--- config.mk ---
export PLATFORM = ihp-sg13g2
export DESIGN_NAME = jk_bank_sequencer
export DESIGN_NICKNAME = d
export VERILOG_FILES = /design/src/rtl/jk_seq_pkg.sv /design/src/rtl/jk_bank_sequencer_cell.sv /design/src/rtl/jk_bank_sequencer.sv
export SDC_FILE = /design/constraint.sdc
export NUM_CORES = 1
export LEC_CHECK = 0
export ABC_AREA = 1
export BUFFER_PORTS_ARGS = -buffer_cell sg13g2_buf_2
export CAP_MARGIN = 25
export CORE_MARGIN = 20
export CORE_UTILIZATION = 55
export CTS_CLUSTER_DIAMETER = 60
export DETAILED_ROUTE_END_ITERATION = 7
export PLACE_DENSITY = 0.78
export SYNTH_ARGS = -nofsm -noshare
export SYNTH_HDL_FRONTEND = slang
export SYNTH_HIERARCHICAL = 1
export SYNTH_SLANG_ARGS = --single-unit
--- constraint.sdc ---
create_clock -name clk -period 1.7 [get_ports clk]
set_input_delay 0.34 -clock clk [delete_from_list [all_inputs] [get_ports clk]]
set_output_delay 0.34 -clock clk [all_outputs]
set_load 0.1 [all_outputs]
--- src/rtl/jk_seq_pkg.sv ---
// Shared opcode and FSM state definitions for the JK bank sequencer.
package jk_seq_pkg;

  localparam logic [2:0] OP_NOP   = 3'd0;
  localparam logic [2:0] OP_CLEAR = 3'd1;
  localparam logic [2:0] OP_SET   = 3'd2;
  localparam logic [2:0] OP_INV   = 3'd3;
  localparam logic [2:0] OP_LOAD  = 3'd4;
  localparam logic [2:0] OP_UP    = 3'd5;
  localparam logic [2:0] OP_DOWN  = 3'd6;
  localparam logic [2:0] OP_RSVD  = 3'd7;

  typedef enum logic [1:0] {
    IDLE = 2'd0,
    RUN  = 2'd1,
    DONE = 2'd2
  } state_e;

endpackage

--- src/rtl/jk_bank_sequencer_cell.sv ---
// Single JK flip-flop: 00 hold, 01 clear, 10 set, 11 toggle; async active-low reset to 0.
module jk_cell (
  input  logic clk,
  input  logic rst_n,
  input  logic j,
  input  logic k,
  output logic q,
  output logic qb
);

  always_ff @(posedge clk or negedge rst_n) begin
    if (!rst_n) begin
      q <= 1'b0;
    end else begin
      case ({j, k})
        2'b01:   q <= 1'b0;
        2'b10:   q <= 1'b1;
        2'b11:   q <= ~q;
        default: q <= q;
      endcase
    end
  end

  assign qb = ~q;

endmodule

--- src/rtl/jk_bank_sequencer.sv ---
// Command-driven sequencer that drives a bank of JK flip-flops for a programmed
// number of edges per accepted command, reporting done and counter wrap.
module jk_bank_sequencer
  import jk_seq_pkg::*;
#(
  parameter int WIDTH = 4,
  parameter int LEN_W = 8
) (
  input  logic             clk,
  input  logic             rst_n,
  input  logic             cmd_valid,
  output logic             cmd_ready,
  input  logic [2:0]       cmd_op,
  input  logic [WIDTH-1:0] cmd_data,
  input  logic [LEN_W-1:0] cmd_len,
  output logic [WIDTH-1:0] q,
  output logic [WIDTH-1:0] qb,
  output logic             busy,
  output logic             done,
  output logic             wrap
);

  state_e           state_q;
  logic [LEN_W-1:0] rem_q;
  logic [2:0]       op_q;
  logic [WIDTH-1:0] data_q;
  logic             done_q;
  logic             wrap_q;
  logic [WIDTH-1:0] j;
  logic [WIDTH-1:0] k;
  logic [WIDTH-1:0] t_up;
  logic [WIDTH-1:0] t_dn;
  logic             accept;

  assign accept    = cmd_valid && (state_q == IDLE);
  assign cmd_ready = (state_q == IDLE);
  assign busy      = (state_q != IDLE);
  assign done      = done_q;
  assign wrap      = wrap_q;

  // Ripple toggle enables: a bit flips when every lower bit is 1 (up) or 0 (down).
  always_comb begin
    t_up    = '0;
    t_dn    = '0;
    t_up[0] = 1'b1;
    t_dn[0] = 1'b1;
    for (int i = 1; i < WIDTH; i++) begin
      t_up[i] = t_up[i-1] & q[i-1];
      t_dn[i] = t_dn[i-1] & ~q[i-1];
    end
  end

  always_comb begin
    j = '0;
    k = '0;
    if (state_q == RUN) begin
      case (op_q)
        OP_CLEAR: k = '1;
        OP_SET:   j = '1;
        OP_INV:   begin j = '1;     k = '1;      end
        OP_LOAD:  begin j = data_q; k = ~data_q; end
        OP_UP:    begin j = t_up;   k = t_up;    end
        OP_DOWN:  begin j = t_dn;   k = t_dn;    end
        default:  begin j = '0;     k = '0;      end
      endcase
    end
  end

  always_ff @(posedge clk or negedge rst_n) begin
    if (!rst_n) begin
      state_q <= IDLE;
      rem_q   <= '0;
      op_q    <= OP_NOP;
      done_q  <= 1'b0;
      wrap_q  <= 1'b0;
    end else begin
      done_q <= 1'b0;
      wrap_q <= 1'b0;
      case (state_q)
        IDLE: begin
          if (accept) begin
            op_q    <= cmd_op;
            rem_q   <= (cmd_len == '0) ? LEN_W'(1) : cmd_len;
            state_q <= RUN;
          end
        end
        RUN: begin
          wrap_q <= ((op_q == OP_UP) && (&q)) || ((op_q == OP_DOWN) && !(|q));
          if (rem_q == LEN_W'(1)) begin
            rem_q   <= '0;
            done_q  <= 1'b1;
            state_q <= DONE;
          end else begin
            rem_q <= rem_q - LEN_W'(1);
          end
        end
        default: state_q <= IDLE;
      endcase
    end
  end

  // Load value is only consumed while RUN, so it needs no reset.
  always_ff @(posedge clk) begin
    if (accept) data_q <= cmd_data;
  end

  for (genvar g = 0; g < WIDTH; g++) begin : g_cell
    jk_cell u_cell (
      .clk   (clk),
      .rst_n (rst_n),
      .j     (j[g]),
      .k     (k[g]),
      .q     (q[g]),
      .qb    (qb[g])
    );
  end

endmodule

* After elaboration in Yosys (flattened, before gate mapping) *
Index checks and enable logic that the tools add are counted.

storage, ports and cells
  register bits after elaboration = 23
  bits in latches = 0
  bits in writable memories = 0
  bits in read-only memories = 0
  logic and storage cells = 80
  memories kept = 0

operators by class
  $add $sub $neg = 1
  multipliers = 0
  div/mod/pow operators = 0
  order comparisons = 0
  eq/ne operators = 22
  shift operators = 0
  multiplexer cells = 18
  bitwise operators = 9
  reductions and logical operators = 20

operators by type and width
  cell                                                                     count
  4-bit case mux with 4 select lines                                       2
  8-bit 2-to-1 mux                                                         3
  2-bit equality test, second input constant                               8
  8-bit case mux with 2 select lines                                       1
  1-bit case mux with 3 select lines                                       4
  3-bit nonzero test                                                       4
  2-bit by 1-bit equality test with 1-bit output, second input constant    5
  3-bit equality test, second input constant                               3
  8-bit by 1-bit equality test with 1-bit output, second input constant    1
  8-bit logical NOT                                                        1
  4-bit 2-to-1 mux                                                         2
  8-bit by 1-bit subtractor with 8-bit output, second input constant       1
  3-bit by 2-bit equality test with 1-bit output, second input constant    2
  2-bit AND reduction                                                      3
  1-bit bitwise AND                                                        4
  2-bit 2-to-1 mux                                                         2
  2-bit by 1-bit inequality test with 1-bit output, second input constant  2
  1-bit NOT                                                                4
  4-bit NOT                                                                1
  2-bit case mux with 2 select lines                                       1
  4-bit AND reduction                                                      1
  2-bit nonzero test                                                       2
  2-bit OR reduction                                                       2
  4-bit OR reduction                                                       1
  other kinds (6)                                                          10

* Logic depth before layout (Yosys ltp) *
Gate-level depths: netlist (run 1).

  word-level depth = 7
  gate-level depth with buffers = 10
  mapped depth without buffers = 10

* Modules after synthesis *
Netlist (run 1), hierarchy kept.

modules (own cells, without submodules)
  module             instances  cells an instance  area each (um2)
  jk_bank_sequencer  1          154                2,086.4
  jk_cell            4          6                  92.5

* Worst setup path before layout (run 1) *
OpenSTA, ideal clock, no wires.

  kind = register to register
  start point = register state_q[0]
  end point = register data_q[0]
  library setup time = 0.122 ns
  arrival time = 1.534 ns
  required time = 1.578 ns
  path slack = 0.045 ns
  stages on the path, launching flop included = 6
  period minus slack after synthesis = 1.655 ns
  path through = dfrbpq_1 > nor2_2 > inv_1 > nor2_2 > buf_8 > mux2_1

on the way
  cells in the longest elaborated chain, start to end = 2

RTL lines
  item                    RTL line                  RTL
  from (decl)             jk_bank_sequencer.sv:23   state_e state_q;
  from (signal assigned)  jk_bank_sequencer.sv:71   state_q <= IDLE;
  from (signal assigned)  jk_bank_sequencer.sv:84   state_q <= RUN;
  from (signal assigned)  jk_bank_sequencer.sv:92   state_q <= DONE;
  2-bit logical NOT       --
  named net cmd_ready     jk_bank_sequencer.sv:12   output logic cmd_ready,
  1-bit logical AND       jk_bank_sequencer.sv:35   assign accept = cmd_valid && (state_q == IDLE);
  to (signal assigned)    jk_bank_sequencer.sv:104  if (accept) data_q <= cmd_data;
  to (decl)               jk_bank_sequencer.sv:26   logic [WIDTH-1:0] data_q;

The timed path passes the listed nets, and every way through them passes these cells.
A chain may end at the register's enable or synchronous reset.

* Worst setup path after layout (run 1) *
  start point = register state_q[0]
  end point = output busy

on the way
  cells in the longest elaborated chain, start to end = 1

RTL lines
  item                RTL line                 RTL
  2-bit nonzero test  jk_bank_sequencer.sv:37  assign busy = (state_q != IDLE);
  to (decl)           jk_bank_sequencer.sv:18  output logic busy,

No other way between the ends.

==> metrics.cfg, run 1 <==
[clock_tree]
cts-buffers-inserted=5
ctsResizeCount=0
tritoncts=done
cts-root-buf=buf_2
cts_setup_buffers=0
htree_levels=2
cts_hold_repair.buffers=0
clk_latency_ps=190
cts_num_sinks=23
cts.path.max_buffers=2
clkTransAtPathRegs_ps=70

[floorplanning]
core_area_um2=4010
rows=16
start_util_pct=61.3
die_y_um=107
dieWidth_um=107
io_pins=30
taps=0
die-area_um2=11400

[synth]
syn_avg_cell_area_um2=13.8
yosys_warnings=7
ys_seq_elements=23
syn_inst=178
ys_seq_area_share_pct=45.9
ys.flop_type=dfrbpq_1
ys_types=27
syn_area_um2=2460

[critical_path]
cp.arrival_ps=790
crit_type=reg2out
rr_worst_depth=10
startpoint=state_q[0]$_DFFE_PN0P_
endpoint_kind=output port
path_max_fanout=5
crit_end=busy
cp_data_required_time_ps=1360
critPathLaunchType=flip-flop
timing.rr.start=op_q[1]$_DFFE_PN0P_
reg2reg_to=g_cell[2].u_cell/q$_DFFE_PN0P_
reg2reg_slack_ps=670

[layout]
layout-drive-gt1-share_pct=24.9
multi_input_area_um2=1120
fin_util_pct=70.2
syn_to_final_growth_pct=14.5
seq_area_um2=1130
nets=240
fillers=203
most-common-layout-cells=nand2_1 (34), buf_2 (34), nor2_1 (27), dfrbpq_1 (23), o21ai_1 (15)
diodes=0

[placement]
post-place-ws_ps=561
dp_hpwl_um=3660
gp_congestion=0.505
io_buffers=29

[detailed_routing]
viasPerCell=5.64
drt-initial-drc-count=45
via_count=1246
wire_per_inst_um=20.3
drcViolationCount=0
detail_route.wirelength_um=4490
antenna_left=0
dr.pass1.iters=4

[worst_hold_path]
hp-class=in2reg

[sta]
rsz0062_at_grt=false
fin_crit_ps=1130
fin_ws_ps=570
tns_ps=0
drv_slew=0
hold_viol=0
clock_skew_ps=11.0
max_slew_margin_pct=84.1
fin_crit_sh_pct=66.5
timing.fmax_ghz=0.885
worst_slew_pin_slew_ps=397
setup_violations=0
drv_fanout=0

[pwr]
p_per_area_nw_per_um2=915
p_leak_nw=88.6
power_mw=2.57
irDropWorstVdd_mv=12.9

[global_route]
antenna_found_initial=0
grt_usage_pct=5.83
grt_pass1_wl_um=7330
overflow=0
grt_start_max_net_pins=9
grt_pass1_vias=1235

[run]
drv_cap=0

[status]
outcome=finished, final reports clean

worst min path at each step:
| stage | startpoint | endpoint | slack [ps] | cells past startpoint |
|---|---|---|---|---|
| finish | cmd_op[0] | op_q[0]$_DFFE_PN0P_ | 310 | 3 |
| global placement | rem_q[5]$_DFFE_PN0P_ | rem_q[5]$_DFFE_PN0P_ | 290 | 2 |
| global route | cmd_op[0] | op_q[0]$_DFFE_PN0P_ | 300 | 3 |
| detailed placement | rem_q[6]$_DFFE_PN0P_ | rem_q[6]$_DFFE_PN0P_ | 300 | 2 |
| CTS | cmd_op[0] | op_q[0]$_DFFE_PN0P_ | 300 | 3 |
| floorplan | rem_q[5]$_DFFE_PN0P_ | rem_q[5]$_DFFE_PN0P_ | 280 | 2 |
critical path, cell delays in order, from the launching register on:
cell	delay, ps
dfrbpq_1	250
nor2_2	70
inv_1	60
buf_2	220
cell usage after synthesis (2+ instances only):
cell type / number / area (µm²)
nand2_1: 34 / 247
nor2_1: 27 / 196
dfrbpq_1: 23 / 1130
o21ai_1: 15 / 136
inv_1: 12 / 65.3
a21oi_1: 10 / 90.7
inv_2: 8 / 58.1
nor2b_1: 7 / 63.5
nand3_1: 6 / 54.4
nand2_2: 5 / 54.4
nand2b_1: 5 / 45.4
a22oi_1: 4 / 43.4
inv_4: 4 / 43.5
mux2_1: 3 / 54.4
nor2_2: 2 / 21.8
nor3_1: 2 / 18.1
flip-flops by register name, summed over array words and instances, names as in the netlist:
signal	flops
state_q	2
wrap	1
done	1
g_cell.u_cell/q	4
rem_q	8
data_q	4
op_q	3
power breakdown:
part | switching [mW] | internal [mW]
registers | 0.151 | 1.06
logic | 0.816 | 0.372
clock network | 0.108 | 0.0607
cell families (layout without fill, tap and decap cells):
logic type	count (synthesis)	count (layout)	synth area share, %
muxes	3	3	2.22
and+or+nand+nor	94	94	31.5
DFF	23	23	45.9
other	1	4	0.295
AOI/OAI and AO/OA	31	31	12.1
buffers and inverters	26	66	8.05
metal layers:
layer | part of all wire [%] | routed length (µm) | vias up | GRT usage, %
Metal3 | 46 | 2060 | 30 | 9.40
Metal1 | - | - | 665 | -
Metal2 | 52 | 2310 | 549 | 14.5
Metal4 | 2.3 | 103 | 2 | 0
Metal5 | 0.13 | 6 | - | 0
metrics by stage:
stage / cells / hold slack [ps] / instance area, µm²
after global placement: 215 / 294 / 2760
after CTS: 221 / 296 / 2810
after floorplan: 181 / 278 / 2480
after global routing: 221 / 305 / 2810
after detailed placement: 215 / 299 / 2760
final: 221 / 306 / 2810
area by class of cell:
| cell class | count | area share, % |
|---|---|---|
| tie cells | 4 | 1.03 |
| multi-input cells | 128 | 40.0 |
| repair buffers | 36 | 11.2 |
| inverters | 24 | 5.94 |
| flip-flops and latches | 23 | 40.1 |
| clock inverters | 1 | 0.194 |
| clock buffers | 5 | 1.61 |
(Power assumes the default switching activity.)
==> run 2: changes to the inputs <==
- CORE_UTILIZATION: 55 -> 50
- PLACE_DENSITY: 0.78 -> 0.74
- clock period: 1.7 -> 0.95 ns (I/O delays scaled with it)
==> run 2 against run 1 <==
Sequential share of layout area is 3.7 points lower. Non-clock buffer count increased by 21. Power up 98%. First-iteration DRC count grew 58%. Worst setup slack lost 560 ps. Core utilization up 0.064 points. Register-to-register slack got worse by 660 ps. Sequential power is 83% higher. Global-route usage fell by 0.41 points. Count of clock-buffer cells in the layout is 2 higher. Final cell count rose by 10%. Critical endpoint is now g_cell[2].u_cell/q$_DFFE_PN0P_.
==> metrics.cfg, run 2 (synthesized netlist as in run 1, its figures left out) <==
[detailed_routing]
wire_per_inst_um=19.7  ; -2.7%
detail_route.wirelength_um=4820  ; +7.4%
via_count=1281  ; +2.8%
drt-initial-drc-count=71  ; +58%
drcViolationCount=0  ; unchanged
viasPerCell=5.25  ; -6.9%
antenna_left=0  ; unchanged
dr.pass1.iters=4  ; unchanged

[floorplanning]
rows=17  ; +1
die-area_um2=12100  ; +6.2%
start_util_pct=54.9  ; -6.4 points
taps=0  ; unchanged
die_y_um=110  ; +3.1%
io_pins=30  ; unchanged
core_area_um2=4470  ; +12%
dieWidth_um=110  ; +3.1%

[placement]
dp_hpwl_um=3770  ; +2.9%
gp_congestion=0.506  ; +0.32%
placed_cells=223  ; +3.7%
post-place-ws_ps=-14.0  ; -575 ps
io_buffers=29  ; unchanged
placed_area_um2=2880  ; +4.1%

[sta]
fin_crit_sh_pct=98.5
worst_slew_pin_slew_ps=220  ; -177 ps
timing.fmax_ghz=1.07
drv_slew=0  ; unchanged
setup_violations=0  ; unchanged
fin_crit_ps=935
clock_skew_ps=5.21  ; -5.79 ps
hold_viol=0  ; unchanged
max_slew_margin_pct=91.2  ; +7.1 points
drv_fanout=0  ; unchanged
fin_ws_ps=14.7  ; -555 ps
rsz0062_at_grt=true
whs_ps=166  ; -140 ps
tns_ps=0  ; unchanged

[critical_path]
cp.arrival_ps=1010  ; +220 ps
path_max_fanout=5  ; unchanged
endpoint_kind=flip-flop
crit_type=reg2reg
critPathLaunchType=flip-flop
cp_data_required_time_ps=1020  ; -340 ps

[clock_tree]
clk_latency_ps=190  ; about the same
clkTransAtPathRegs_ps=40  ; -30 ps
cts_num_sinks=23  ; unchanged
cts.path.max_buffers=2  ; unchanged
htree_levels=2  ; unchanged
cts-root-buf=buf_4
tritoncts=done
cts-buffers-inserted=5  ; unchanged

[layout]
largest_registers=rem_q (8), data_q (4), g_cell.u_cell/q (4)
seq_area_um2=1140  ; +1.3%
fin_area_um2=3140  ; +12%
multi_input_area_um2=1190  ; +5.8%
final_common_cell=buf_2
diodes=0  ; unchanged
fin_cells=244  ; +10%
nets=261  ; +8.8%
largest_reg_flops=8  ; unchanged
regMostFlops=rem_q
syn_to_final_growth_pct=27.9
most-common-layout-cells=buf_2 (32), nand2_1 (27), buf_1 (24), nor2_1 (23)
layout-drive-gt1-share_pct=36.9  ; +12 points
fillers=231  ; +14%

[worst_hold_path]
hp-class=in2reg

[global_route]
antenna_found_initial=0  ; unchanged
grt_pass1_wl_um=7530  ; +2.8%
grt_usage_pct=5.42  ; -0.41 points
overflow=0  ; unchanged
grt_start_max_net_pins=9  ; unchanged
grt_pass1_vias=1352  ; +9.5%

[pwr]
p_leak_nw=101  ; +14%
irDropWorstVdd_mv=23.9  ; +86%
p_per_area_nw_per_um2=1620  ; +77%

[run]
drv_cap=0  ; unchanged

[status]
outcome=finished, final reports clean

## run 2: power by group
part           switching (mW)  internal (mW)
logic                    1.60          0.842
clock network           0.206          0.221
registers               0.285           1.94
## run 2: per-layer routing
layer | wire (µm) | vias to the layer above | part of all wire [%] | global-route usage, %
Metal3 | 2180 | 21 | 45 | 9.51
Metal1 | - | 713 | - | -
Metal5 | 0 | - | 0 | 0
Metal2 | 2520 | 547 | 52 | 12.5
Metal4 | 117 | 0 | 2.4 | 0
## run 2: worst paths after layout
path,from,to,slack [ps],depth (start not counted)
max,op_q[0]$_DFFE_PN0P_,g_cell[2].u_cell/q$_DFFE_PN0P_,10,10
min,cmd_data[2],data_q[2]$_DFFE_PP_,170,3
max reg2reg,op_q[0]$_DFFE_PN0P_,g_cell[2].u_cell/q$_DFFE_PN0P_,10,10
min reg2reg,rem_q[6]$_DFFE_PN0P_,rem_q[6]$_DFFE_PN0P_,310,2
max in group asynchronous,rst_n,done$_DFF_PN0_,540,2
min in group asynchronous,rst_n,rem_q[2]$_DFFE_PN0P_,210,1
## run 2: repair_timing
| action | 4_1_cts | 5_1_grt |
|---|---|---|
| hold buffers | 0 | 0 |
| pin swaps | 0 | 14 |
| gates resized for setup | 4 | 20 |
| setup endpoints to repair | 2 | 13 |
| setup buffers | 1 | 12 |
| gates cloned | 0 | 0 |
## run 2: worst max-delay path: stages (launching register included)
cell and delay [ps]:
dfrbpq_2 210, inv_2 50, nand3_1 120, nand2b_1 80, nand2_2 70, inv_2 40, nand2_2 60, a21oi_2 80
inv_2 30, nand2_1 30, nand2_1 50
## run 2: layout make-up
| class | count | area share, % |
|---|---|---|
| flip-flops and latches | 23 | 36.3 |
| repair buffers | 57 | 16.0 |
| inverters | 24 | 5.95 |
| clock inverters | 1 | 0.173 |
| tie cells | 4 | 0.924 |
| clock buffers | 7 | 2.77 |
| multi-input cells | 128 | 37.9 |
## run 2: per-stage QoR
step	total power, mW	utilization [%]
finish	5.09	70.3
global route	5.37	70.3
CTS	4.89	66.8
detailed placement	4.43	64.3
global placement	4.35	64.3
floorplan	3.91	-
==> run 3: changes to the inputs <==
- MAX_ROUTING_LAYER: unset -> Metal4
==> run 3 against run 2 <==
Count of clock-buffer cells in the layout did not move. Clock skew grew 1.0 ps. Via count up 0.86%. Critical path depth is the same. Sequential cell count unchanged. Sequential power barely moved. Combinational power barely moved. Routed wire length shrank 2.2%. Power down 0.22%. Sequential share of layout area up 0.13 points. Register-to-register slack barely moved.
==> metrics.cfg, run 3 (synthesized netlist as in run 1, its figures left out) <==
[layout]
largest_reg_flops=8  ; unchanged
layout-drive-gt1-share_pct=37.6  ; +0.72 points
multi_input_area_um2=1190  ; +0.30%
final_common_cell=buf_2
diodes=0  ; unchanged
syn_to_final_growth_pct=27.5
nets=259  ; -0.77%
regMostFlops=rem_q
most-common-layout-cells=buf_2 (33), nand2_1 (26), nor2_1 (23), buf_1 (21)
largest_registers=rem_q (8), data_q (4), g_cell.u_cell/q (4)
seq_area_um2=1140  ; unchanged
fillers=233  ; +0.87%
fin_util_pct=70.0  ; -0.24 points

[sta]
max_slew_margin_pct=91.2  ; about the same
drv_slew=0  ; unchanged
rsz0062_at_grt=true
timing.fmax_ghz=1.06  ; -1.1%
drv_fanout=0  ; unchanged
clock_skew_ps=6.24  ; +1.03 ps
hold_viol=0  ; unchanged
fin_crit_sh_pct=99.6  ; +1.1 points
setup_violations=0  ; unchanged
fin_crit_ps=946  ; +10.6 ps
worst_slew_pin_slew_ps=220  ; -0.240 ps
whs_ps=165  ; -0.0100 ps

[critical_path]
startpoint=op_q[1]$_DFFE_PN0P_
path_max_fanout=5  ; unchanged
cp.arrival_ps=1020  ; about the same
rr_worst_depth=10  ; unchanged
cp_data_required_time_ps=1030  ; about the same
crit_end=g_cell[2].u_cell/q$_DFFE_PN0P_
reg2reg_slack_ps=4  ; about the same
critPathLaunchType=flip-flop
reg2reg_to=g_cell[2].u_cell/q$_DFFE_PN0P_
endpoint_kind=flip-flop
timing.rr.start=op_q[1]$_DFFE_PN0P_
crit_type=reg2reg

[pwr]
pwr-share-comb_pct=47.8  ; about the same
pwr-share-clk_pct=8.5  ; about the same
internal_power_mw=2.99  ; -0.40%
p_leak_nw=101  ; +0.33%
irDropWorstVdd_mv=23.9  ; -0.13%
p_switching_mw=2.09  ; about the same
seqPwrFrac_pct=43.8  ; about the same
swShare_pct=41.1  ; +0.11 points
p_per_area_nw_per_um2=1620  ; +0.12%

[detailed_routing]
drt-initial-drc-count=78  ; +9.9%
drcViolationCount=0  ; unchanged
wl_metal3_um=2180  ; +0.32%
via_count=1292  ; +0.86%
dr.pass1.iters=4  ; unchanged
wl_metal2_um=2420  ; -4.2%
top_layer=Metal4
detail_route.wirelength_um=4710  ; -2.2%
viasPerCell=5.34  ; +1.7%
antenna_left=0  ; unchanged
wl_metal4_um=110  ; -6.0%
wire_per_inst_um=19.5  ; -1.4%

[floorplanning]
die_y_um=110  ; unchanged
core_area_um2=4470  ; unchanged
dieWidth_um=110  ; unchanged
rows=17  ; unchanged
taps=0  ; unchanged
io_pins=30  ; unchanged
start_util_pct=54.9  ; unchanged
die-area_um2=12100  ; unchanged

[run]
drv_cap=0  ; unchanged

[placement]
dp_hpwl_um=3770  ; unchanged
io_buffers=29  ; unchanged
gp_congestion=0.625  ; +24%

[clock_tree]
htree_levels=2  ; unchanged
clk_latency_ps=190  ; about the same
clkTransAtPathRegs_ps=40  ; about the same
cts_hold_repair.buffers=0  ; unchanged
cts-buffers-inserted=5  ; unchanged
cts_num_sinks=23  ; unchanged
tritoncts=done
cts.path.max_buffers=2  ; unchanged
cts-root-buf=buf_4

[global_route]
grt_pass1_vias=1353  ; +0.074%
grt_pass1_wl_um=7560  ; +0.39%
overflow=0  ; unchanged
grt_usage_pct=7.56  ; +2.1 points
grt_start_max_net_pins=9  ; unchanged
antenna_found_initial=0  ; unchanged

[worst_hold_path]
hp-class=in2reg

[status]
outcome=finished, final reports clean

==> run 3: worst min path at each step <==
stage                                     from              endpoint  slack, ps  depth (start not counted)
after detailed placement  rem_q[6]$_DFFE_PN0P_  rem_q[6]$_DFFE_PN0P_        300                          2
final                              cmd_data[2]   data_q[2]$_DFFE_PP_        170                          3
after CTS                          cmd_data[2]   data_q[2]$_DFFE_PP_        160                          3
after floorplan           rem_q[5]$_DFFE_PN0P_  rem_q[5]$_DFFE_PN0P_        280                          2
after global placement    rem_q[6]$_DFFE_PN0P_  rem_q[6]$_DFFE_PN0P_        300                          2
after global routing                 cmd_op[0]   op_q[0]$_DFFE_PN0P_        160                          3
==> run 3: cell type report <==
class                           count  area share (%)
Tie cell                            4           0.927
Clock inverter                      1           0.174
Timing Repair Buffer               55            15.6
Sequential cell                    23            36.4
Inverter                           24            5.91
Clock buffer                        7            2.78
Multi-Input combinational cell    128            38.1
==> run 3: worst max-delay path: stages, from the launching register on <==
cell and delay [ps]:
dfrbpq_2 220, inv_4 40, nand3_1 130, nand2_1 80, nand2_2 70, inv_2 40
nand2_2 70, a21oi_2 90, inv_2 30, nand2_1 30, nand2_1 50
==> run 3: power by group through the flow <==
stage / registers [mW] / clock network, mW / logic (mW)
3_3_place_gp: 2.19 / 0 / 2.16
2_1_floorplan: 2.50 / 0 / 1.42
6_report: 2.22 / 0.430 / 2.43
5_1_grt: 2.27 / 0.473 / 2.61
3_5_place_dp: 2.21 / 0 / 2.21
4_1_cts: 2.21 / 0.438 / 2.25
==> run 3: timing repair <==
action                                  4_1_cts  5_1_grt
pin swaps                                     0        8
setup buffers                                 1       10
endpoints found under the setup margin        2       13
resized for setup                             4       21
==> run 3: metrics by stage <==
stage / setup slack (ps) / cell area, µm² / TNS (ps) / power [mW] / instances
CTS: 1.11 / 2990 / 0 / 4.89 / 232
global placement: 45.8 / 2880 / 0 / 4.35 / 223
floorplan: -393 / 2510 / -3560 / 3.91 / 181
detailed placement: -14.0 / 2880 / -19.0 / 4.43 / 223
finish: 4.10 / 3130 / 0 / 5.08 / 242
global route: -44.1 / 3130 / -130 / 5.35 / 242
==> run 3: per-layer routing <==
layer / global-route usage [%] / up-vias
Metal4: 0 / 0
Metal3: 9.51 / 23
Metal2: 12.5 / 556
Metal1: - / 713
Metal5: - / -
